[config.mk]
export PLATFORM = ihp-sg13g2
export DESIGN_NAME = mig_multiport_if_flat
export DESIGN_NICKNAME = d
export VERILOG_FILES = /design/src/rtl/mig_multiport_if_if.sv /design/src/rtl/mig_multiport_if.sv /design/src/flat_wrapper.sv
export SDC_FILE = /design/constraint.sdc
export NUM_CORES = 2
export LEC_CHECK = 0
export ABC_AREA = 1
export BUFFER_PORTS_ARGS = -buffer_cell sg13g2_buf_2
export CORE_AREA = 17 17 552 342
export CTS_BUF_LIST = sg13g2_buf_8 sg13g2_buf_16
export CTS_CLUSTER_SIZE = 6
export DETAILED_ROUTE_END_ITERATION = 8
export DIE_AREA = 0 0 569 359
export PLACE_DENSITY = 0.69
export SETUP_SLACK_MARGIN = 0.3
export SKIP_CTS_REPAIR_TIMING = 1
export SYNTH_ARGS = -nofsm -noshare
export SYNTH_HDL_FRONTEND = slang
export SYNTH_SLANG_ARGS = --single-unit
export TNS_END_PERCENT = 50
[constraint.sdc]
create_clock -name clk -period 1.05 [get_ports clk]
set_input_delay 0.105 -clock clk [delete_from_list [all_inputs] [get_ports clk]]
set_output_delay 0.105 -clock clk [all_outputs]
set_load 0.1 [all_outputs]
[src/rtl/mig_multiport_if_if.sv]
// Requester-side and MIG-side signal bundle for the multiport MIG front end.
// The controller uses the slave modport; the environment (requesters plus MIG) uses master.
// Vector signals carry one slice per port, with port p at slice p.
interface mig_multiport_if_if #(
  parameter int NUM_PORTS        = 2,
  parameter int APPDATA_WIDTH    = 128,
  parameter int BEATS            = 2,
  parameter int INPUT_ADDR_WIDTH = 31
);
  logic                                      phy_init_done;
  logic [NUM_PORTS-1:0]                      req_wren;
  logic [NUM_PORTS-1:0]                      req_rden;
  logic [NUM_PORTS*INPUT_ADDR_WIDTH-1:0]     req_addr;
  logic [NUM_PORTS*BEATS*APPDATA_WIDTH-1:0]  req_wr_data;
  logic [NUM_PORTS-1:0]                      req_ack;
  logic [NUM_PORTS-1:0]                      rd_valid;
  logic [NUM_PORTS-1:0]                      rd_err;
  logic [BEATS*APPDATA_WIDTH-1:0]            rd_data;
  logic                                      app_af_afull;
  logic                                      app_wdf_afull;
  logic                                      rd_data_valid;
  logic [APPDATA_WIDTH-1:0]                  rd_data_fifo_out;
  logic                                      app_af_wren;
  logic [INPUT_ADDR_WIDTH-1:0]               app_af_addr;
  logic [2:0]                                app_af_cmd;
  logic                                      app_wdf_wren;
  logic [APPDATA_WIDTH-1:0]                  app_wdf_data;
  logic [APPDATA_WIDTH/8-1:0]                app_wdf_mask_data;

  modport slave (
    input  phy_init_done, req_wren, req_rden, req_addr, req_wr_data,
           app_af_afull, app_wdf_afull, rd_data_valid, rd_data_fifo_out,
    output req_ack, rd_valid, rd_err, rd_data,
           app_af_wren, app_af_addr, app_af_cmd, app_wdf_wren, app_wdf_data, app_wdf_mask_data
  );

  modport master (
    output phy_init_done, req_wren, req_rden, req_addr, req_wr_data,
           app_af_afull, app_wdf_afull, rd_data_valid, rd_data_fifo_out,
    input  req_ack, rd_valid, rd_err, rd_data,
           app_af_wren, app_af_addr, app_af_cmd, app_wdf_wren, app_wdf_data, app_wdf_mask_data
  );
endinterface

[src/rtl/mig_multiport_if.sv]
// Round-robin multiport front end for a MIG controller; one line-sized transaction in flight.
// Latency: grant on the request edge, command and req_ack one edge later, write beats follow one per cycle.
// Backpressure: commands stall on app_af_afull/app_wdf_afull; write beats stall on app_wdf_afull; reads time out.
module mig_multiport_if #(
  parameter int NUM_PORTS        = 2,
  parameter int APPDATA_WIDTH    = 128,
  parameter int BEATS            = 2,
  parameter int INPUT_ADDR_WIDTH = 31,
  parameter int RD_TIMEOUT       = 1023
) (
  input logic              clk,
  input logic              rst_n,
  mig_multiport_if_if.slave bus
);
  localparam int W      = APPDATA_WIDTH;
  localparam int LINE_W = BEATS * APPDATA_WIDTH;
  localparam int AW     = INPUT_ADDR_WIDTH;
  localparam int PW     = (NUM_PORTS > 1) ? $clog2(NUM_PORTS) : 1;
  localparam int BW     = (BEATS > 1) ? $clog2(BEATS) : 1;
  localparam int TW     = $clog2(RD_TIMEOUT + 1);
  localparam logic [BW-1:0] LAST_BEAT = BW'(BEATS - 1);
  localparam logic [TW-1:0] TO_LAST   = TW'(RD_TIMEOUT - 1);

  typedef enum logic [2:0] {IDLE, WR_CMD, WR_DATA, RD_CMD, RD_WAIT} state_t;

  state_t                state;
  logic [PW-1:0]         rr_ptr;
  logic [PW-1:0]         port;
  logic [AW-1:0]         addr_q;
  logic [LINE_W-1:0]     wr_line;
  logic [LINE_W-1:0]     rd_line;
  logic [LINE_W-1:0]     line_nxt;
  logic [BW-1:0]         beat_cnt;
  logic [TW-1:0]         to_cnt;
  logic [NUM_PORTS-1:0]  pend;
  logic [NUM_PORTS-1:0]  port_oh;
  logic                  gnt_vld;
  logic [PW-1:0]         gnt_port;
  logic [PW-1:0]         rr_nxt;

  function automatic logic [PW-1:0] wrap_idx(input int i);
    return PW'(i % NUM_PORTS);
  endfunction

  // Mask is never used: every write covers the full beat.
  assign bus.app_wdf_mask_data = '0;
  assign port_oh = NUM_PORTS'(1) << port;
  assign rr_nxt  = (gnt_port == PW'(NUM_PORTS - 1)) ? '0 : gnt_port + 1'b1;

  // Round-robin pick: scan from rr_ptr upward; iterating backwards leaves the nearest requester selected.
  always_comb begin
    pend     = bus.req_wren | bus.req_rden;
    gnt_vld  = 1'b0;
    gnt_port = '0;
    for (int k = NUM_PORTS - 1; k >= 0; k--) begin
      if (pend[wrap_idx(int'(rr_ptr) + k)]) begin
        gnt_vld  = 1'b1;
        gnt_port = wrap_idx(int'(rr_ptr) + k);
      end
    end
  end

  // Read line with the incoming beat merged into its slot, so the final beat can land in rd_data on the same edge.
  always_comb begin
    line_nxt = rd_line;
    line_nxt[beat_cnt*W +: W] = bus.rd_data_fifo_out;
  end

  // Main controller FSM; all MIG strobes and requester pulses are registered here and default low each cycle.
  always_ff @(posedge clk or negedge rst_n) begin
    if (!rst_n) begin
      state            <= IDLE;
      rr_ptr           <= '0;
      port             <= '0;
      addr_q           <= '0;
      wr_line          <= '0;
      rd_line          <= '0;
      beat_cnt         <= '0;
      to_cnt           <= '0;
      bus.req_ack      <= '0;
      bus.rd_valid     <= '0;
      bus.rd_err       <= '0;
      bus.rd_data      <= '0;
      bus.app_af_wren  <= 1'b0;
      bus.app_af_addr  <= '0;
      bus.app_af_cmd   <= '0;
      bus.app_wdf_wren <= 1'b0;
      bus.app_wdf_data <= '0;
    end else begin
      bus.req_ack      <= '0;
      bus.rd_valid     <= '0;
      bus.rd_err       <= '0;
      bus.app_af_wren  <= 1'b0;
      bus.app_wdf_wren <= 1'b0;
      case (state)
        IDLE: begin
          if (bus.phy_init_done && gnt_vld) begin
            port    <= gnt_port;
            rr_ptr  <= rr_nxt;
            addr_q  <= bus.req_addr[gnt_port*AW +: AW];
            wr_line <= bus.req_wr_data[gnt_port*LINE_W +: LINE_W];
            // A port asking for both gets its write first; the read stays pending.
            state   <= bus.req_wren[gnt_port] ? WR_CMD : RD_CMD;
          end
        end
        WR_CMD: begin
          if (!bus.app_af_afull && !bus.app_wdf_afull) begin
            bus.app_af_wren  <= 1'b1;
            bus.app_af_cmd   <= 3'b000;
            bus.app_af_addr  <= addr_q;
            bus.app_wdf_wren <= 1'b1;
            bus.app_wdf_data <= wr_line[W-1:0];
            bus.req_ack      <= port_oh;
            if (BEATS > 1) begin
              state    <= WR_DATA;
              beat_cnt <= BW'(1);
            end else begin
              state    <= IDLE;
            end
          end
        end
        WR_DATA: begin
          if (!bus.app_wdf_afull) begin
            bus.app_wdf_wren <= 1'b1;
            bus.app_wdf_data <= wr_line[beat_cnt*W +: W];
            if (beat_cnt == LAST_BEAT) begin
              state    <= IDLE;
              beat_cnt <= '0;
            end else begin
              beat_cnt <= beat_cnt + 1'b1;
            end
          end
        end
        RD_CMD: begin
          if (!bus.app_af_afull) begin
            bus.app_af_wren <= 1'b1;
            bus.app_af_cmd  <= 3'b001;
            bus.app_af_addr <= addr_q;
            bus.req_ack     <= port_oh;
            beat_cnt        <= '0;
            to_cnt          <= '0;
            state           <= RD_WAIT;
          end
        end
        RD_WAIT: begin
          if (bus.rd_data_valid && beat_cnt == LAST_BEAT) begin
            // Completion wins over a timeout expiring in the same cycle.
            rd_line      <= line_nxt;
            bus.rd_data  <= line_nxt;
            bus.rd_valid <= port_oh;
            beat_cnt     <= '0;
            to_cnt       <= '0;
            state        <= IDLE;
          end else begin
            if (bus.rd_data_valid) begin
              rd_line  <= line_nxt;
              beat_cnt <= beat_cnt + 1'b1;
            end
            if (to_cnt == TO_LAST) begin
              bus.rd_err <= port_oh;
              beat_cnt   <= '0;
              to_cnt     <= '0;
              state      <= IDLE;
            end else begin
              to_cnt <= to_cnt + 1'b1;
            end
          end
        end
        default: state <= IDLE;
      endcase
    end
  end
endmodule
[src/flat_wrapper.sv]
// flat-port wrapper written by rule: the top's interface ports become plain ports
module mig_multiport_if_flat 
#(
  parameter int NUM_PORTS        = 2,
  parameter int APPDATA_WIDTH    = 128,
  parameter int BEATS            = 2,
  parameter int INPUT_ADDR_WIDTH = 31,
  parameter int RD_TIMEOUT       = 1023
)
  (clk, rst_n, bus_phy_init_done, bus_req_wren, bus_req_rden, bus_req_addr, bus_req_wr_data, bus_app_af_afull, bus_app_wdf_afull, bus_rd_data_valid, bus_rd_data_fifo_out, bus_req_ack, bus_rd_valid, bus_rd_err, bus_rd_data, bus_app_af_wren, bus_app_af_addr, bus_app_af_cmd, bus_app_wdf_wren, bus_app_wdf_data, bus_app_wdf_mask_data);
  mig_multiport_if_if #(.NUM_PORTS(NUM_PORTS), .APPDATA_WIDTH(APPDATA_WIDTH), .BEATS(BEATS), .INPUT_ADDR_WIDTH(INPUT_ADDR_WIDTH)) bus_i ();
  input logic clk;
  input logic rst_n;
  input wire logic [$bits(bus_i.phy_init_done)-1:0] bus_phy_init_done;
  input wire logic [$bits(bus_i.req_wren)-1:0] bus_req_wren;
  input wire logic [$bits(bus_i.req_rden)-1:0] bus_req_rden;
  input wire logic [$bits(bus_i.req_addr)-1:0] bus_req_addr;
  input wire logic [$bits(bus_i.req_wr_data)-1:0] bus_req_wr_data;
  input wire logic [$bits(bus_i.app_af_afull)-1:0] bus_app_af_afull;
  input wire logic [$bits(bus_i.app_wdf_afull)-1:0] bus_app_wdf_afull;
  input wire logic [$bits(bus_i.rd_data_valid)-1:0] bus_rd_data_valid;
  input wire logic [$bits(bus_i.rd_data_fifo_out)-1:0] bus_rd_data_fifo_out;
  output wire logic [$bits(bus_i.req_ack)-1:0] bus_req_ack;
  output wire logic [$bits(bus_i.rd_valid)-1:0] bus_rd_valid;
  output wire logic [$bits(bus_i.rd_err)-1:0] bus_rd_err;
  output wire logic [$bits(bus_i.rd_data)-1:0] bus_rd_data;
  output wire logic [$bits(bus_i.app_af_wren)-1:0] bus_app_af_wren;
  output wire logic [$bits(bus_i.app_af_addr)-1:0] bus_app_af_addr;
  output wire logic [$bits(bus_i.app_af_cmd)-1:0] bus_app_af_cmd;
  output wire logic [$bits(bus_i.app_wdf_wren)-1:0] bus_app_wdf_wren;
  output wire logic [$bits(bus_i.app_wdf_data)-1:0] bus_app_wdf_data;
  output wire logic [$bits(bus_i.app_wdf_mask_data)-1:0] bus_app_wdf_mask_data;
  assign bus_i.phy_init_done = bus_phy_init_done;
  assign bus_i.req_wren = bus_req_wren;
  assign bus_i.req_rden = bus_req_rden;
  assign bus_i.req_addr = bus_req_addr;
  assign bus_i.req_wr_data = bus_req_wr_data;
  assign bus_i.app_af_afull = bus_app_af_afull;
  assign bus_i.app_wdf_afull = bus_app_wdf_afull;
  assign bus_i.rd_data_valid = bus_rd_data_valid;
  assign bus_i.rd_data_fifo_out = bus_rd_data_fifo_out;
  assign bus_req_ack = bus_i.req_ack;
  assign bus_rd_valid = bus_i.rd_valid;
  assign bus_rd_err = bus_i.rd_err;
  assign bus_rd_data = bus_i.rd_data;
  assign bus_app_af_wren = bus_i.app_af_wren;
  assign bus_app_af_addr = bus_i.app_af_addr;
  assign bus_app_af_cmd = bus_i.app_af_cmd;
  assign bus_app_wdf_wren = bus_i.app_wdf_wren;
  assign bus_app_wdf_data = bus_i.app_wdf_data;
  assign bus_app_wdf_mask_data = bus_i.app_wdf_mask_data;
  mig_multiport_if #(.NUM_PORTS(NUM_PORTS), .APPDATA_WIDTH(APPDATA_WIDTH), .BEATS(BEATS), .INPUT_ADDR_WIDTH(INPUT_ADDR_WIDTH), .RD_TIMEOUT(RD_TIMEOUT)) u_core (.clk(clk), .rst_n(rst_n), .bus(bus_i));
endmodule
==> flow_summary.yaml <==
floorplanning:
  tap_cells: 0
  die_width_um: 569
  core-area_um2: 172000
  die_h_um: 359
  dieArea_um2: 204000
  start_util_pct: 39.8
  boundaryPins: 1154
  row_count: 85
flow_run:
  cap_violations: 0
drt:
  dr.pass1.iters: 5
  wl_metal4_mm: 27.5
  wl_metal3_mm: 106
  vias: 41600
  vias_per_cell: 6.43
  wl_per_cell_um: 39.8
  drtIter0Drc: 4379
  wl_mm: 258
  drtAntennaViolNets: 0
  drc: 0
  metal2_length_mm: 123
grt:
  grtUsagemetal4_pct: 0.475
  metal2_usage_pct: 29.4
  overflow: 0
  track_usage_pct: 12.8
  antenna_found_initial: 11
  grt_pass1_wl_mm: 294
  grt_pass1_vias: 35500
  grt_start_max_net_pins: 17
  busiest_layer: "Metal2"
  grtUsagemetal3_pct: 21.9
sta:
  worst_hold_slack_ns: 0.0511
  final_hold_viol_count: 0
  clock_skew_ns: 0.0150
  max_freq_mhz: 650
  rsz0062_at_grt: "yes"
  finalMaxSlewViolations: 0
  fin_crit_sh_pct: 147
  worstMarginPinSlew_ns: 0.275
  relSlewSlack_pct: 89.0
  setup_ws_ns: -0.490
  drv_fanout: 1
  setup_viol: 820
  period_minus_slack_ns: 1.54
clocking:
  htree_levels: 5
  numCtsBuffers: 192
  cts_tree: "built"
  clock_path_buffers: 4
  clk_latency_ns: 0.43
  clk_pin_slew_ns: 0.02
  cts_sinks: 855
  clockRootBuffer: "buf_16"
setup_path:
  reg2reg_to: "u_core.wr_line[124]"
  slowest_delay_ns: 0.21
  cp.required_ns: 1.34
  end_kind: "flip-flop"
  cp_slowest_cell: "nand2b_2"
  path_cells: "inv_8 > nand3_1 > nand2b_2 > nor2b_2 > buf_8 > buf_2 > buf_1 > nand2_1 > nand3_1"
  timing.rr.start: "u_core.state[1]"
  path_buf_inv: 4
  start_kind: "flip-flop"
  r2r_setup_slack_ns: -0.49
  crit_cells: 9
  worstPathArrival_ns: 1.82
  crit_family: "simple AND/OR/NAND/NOR gates"
  worstRegToRegCells: 9
  crit_fanout: 8
  worstSetupPathType: "flip-flop to flip-flop"
  crit_top_cell: "nand3_1"
cells_and_area:
  nFillCells: 7414
  final_area_um2: 108000
  final_nets: 7170
  area_growth_pct: 58.1
  final-seq-area_um2: 41900
  drive_above_1_share_pct: 30.6
  multi_input_area_um2: 20400
synth:
  synth.area.top_cells: "dfrbpq_1 (61%), nand2_1 (10%), o21ai_1 (8.0%)"
  synthCells: 3887
  ys_seq_area_share_pct: 61.2
  syn_area_um2: 68400
  synth.ff_latch_count: 855
  synth_area_leader_cell: "dfrbpq_1"
  avgSynthCellArea_um2: 17.6
  ys_warn_count: 1
  synthFlopType: "dfrbpq_1"
  synth_cell_type_count: 30
  synth_top_area_share_pct: 61.2
place:
  placedInstanceArea_um2: 85100
  dp_hpwl_mm: 175
  portBuffers: 1135
  gp_congestion: 0.661
  dpl_worst_slack_ns: -0.493
power_and_ir_drop:
  p_leak_nw: 5310
  vdd_drop_max_v: 0.0615
  powerDensity_nw_per_um2: 1580
hold_path:
  min_path_cells: 3
  min_path_type: "input port to flip-flop"
  min_to: "u_core.wr_line[236]"
  hp-start: "bus_req_wr_data[492]"
run_status:
  violations: "fanout limit, setup timing"
  run_status: "complete, but fails checks"
registers in the layout, indices dropped and copies added (netlist names):
| register | cells |
|---|---|
| u_core.to_cnt | 10 |
| u_core.bus.rd_data | 256 |
| u_core.bus.app_af_addr | 31 |
| u_core.wr_line | 256 |
| u_core.port | 1 |
| u_core.bus.app_wdf_wren | 1 |
| u_core.bus.app_wdf_data | 128 |
| u_core.state | 3 |
| u_core.bus.app_af_cmd | 1 |
| u_core.rr_ptr | 1 |
| u_core.beat_cnt | 1 |
| u_core.rd_line | 128 |
| u_core.bus.rd_err | 2 |
| u_core.bus.app_af_wren | 1 |
| u_core.addr_q | 31 |
| u_core.bus.rd_valid | 2 |
| u_core.bus.req_ack | 2 |
where the power goes:
part	switching, mW	internal [mW]
Clock	12.5	28.7
Combinational	41.8	17.9
Sequential	5.90	63.9
how the worst max path moves through the flow:
stage	from	end	slack (ns)
floorplan	u_core.state[0]	u_core.addr_q[0]	-0.05
global placement	bus_req_wren[1]	u_core.wr_line[191]	-0.39
detailed placement	u_core.state[1]	u_core.rd_line[56]	-0.49
CTS	u_core.state[1]	u_core.rd_line[56]	-0.56
global route	u_core.state[1]	u_core.wr_line[9]	-0.56
finish	u_core.state[1]	u_core.wr_line[124]	-0.49
placed cells by master (no fill, tap or decap), types with 2 or more instances in the layout:
cell type | netlist | final
a22oi_1 | 94 | 94
nor2_2 | 5 | 7
antennanp | 0 | 2
nor3_1 | 8 | 7
nand2_2 | 4 | 93
nand2b_1 | 134 | 132
tielo | 1 | 18
mux2_1 | 31 | 31
dfrbpq_2 | 0 | 3
nand3_1 | 203 | 203
buf_8 | 94 | 223
dfrbpq_1 | 855 | 852
dlygate4sd3_1 | 0 | 705
nor2_1 | 156 | 154
buf_16 | 2 | 260
nand2b_2 | 0 | 2
inv_8 | 1 | 2
inv_4 | 4 | 3
nor2b_2 | 4 | 4
a21oi_1 | 144 | 143
o21ai_1 | 605 | 605
inv_1 | 368 | 367
inv_2 | 2 | 3
buf_2 | 63 | 1278
buf_4 | 89 | 98
nor2b_1 | 2 | 2
nor3_2 | 4 | 5
buf_1 | 25 | 277
nand2_1 | 984 | 895
cell usage after synthesis (all sizes together) (12+ instances only):
cell type and number:
nand2b 134, inv 375, mux2 31, a22oi 94, nor2 161, nor3 12
a21oi 144, dfrbpq 855, nand3 203, nand2 988, buf 273, o21ai 605
cell families (layout without fill, tap and decap cells):
kind of cell           after synthesis  count (layout)  share of synthesized area [%]
flip-flops                         855             855                           61.2
other                                1              20                         0.0106
AND/OR/NAND/NOR                   1508            1508                           17.1
XOR/XNOR                             1               1                         0.0212
buffers and inverters              648            3216                           9.40
multiplexers                        31              31                          0.822
AO/OA/AOI/OAI                      843             843                           11.4
final cells by class:
class | count | share of cell area (%)
diodes | 2 | 0.0101
flip-flops and latches | 855 | 38.7
inverters | 375 | 1.93
multi-input cells | 2383 | 18.9
tie cells | 18 | 0.121
repair buffers | 2633 | 31.6
clock buffers | 208 | 8.70
metrics by stage:
stage	setup TNS [ns]	std cells	utilization (%)	power, mW
6_report	-167.52	6474	62.9	171
5_1_grt	-265.28	6474	62.9	175
4_1_cts	-248.88	5746	55.0	164
3_5_place_dp	-222.87	5538	49.6	123
3_3_place_gp	-200.49	5522	49.5	122
2_1_floorplan	-8.58	3904	-	106
worst register-to-register path, stage delays in order, from the launching register on:
cell and delay (ns):
dfrbpq_2 0.20, inv_8 0.03, nand3_1 0.12, nand2b_2 0.21
nor2b_2 0.12, buf_8 0.15, buf_2 0.13, buf_1 0.18
nand2_1 0.18, nand3_1 0.10
layer usage:
metal	vias to the layer above	part of all wire (%)
Metal1	18400	-
Metal2	20000	48
Metal3	3050	41
Metal4	122	11
Metal5	-	0.51
Note: power is estimated with default switching activity, not from simulation.
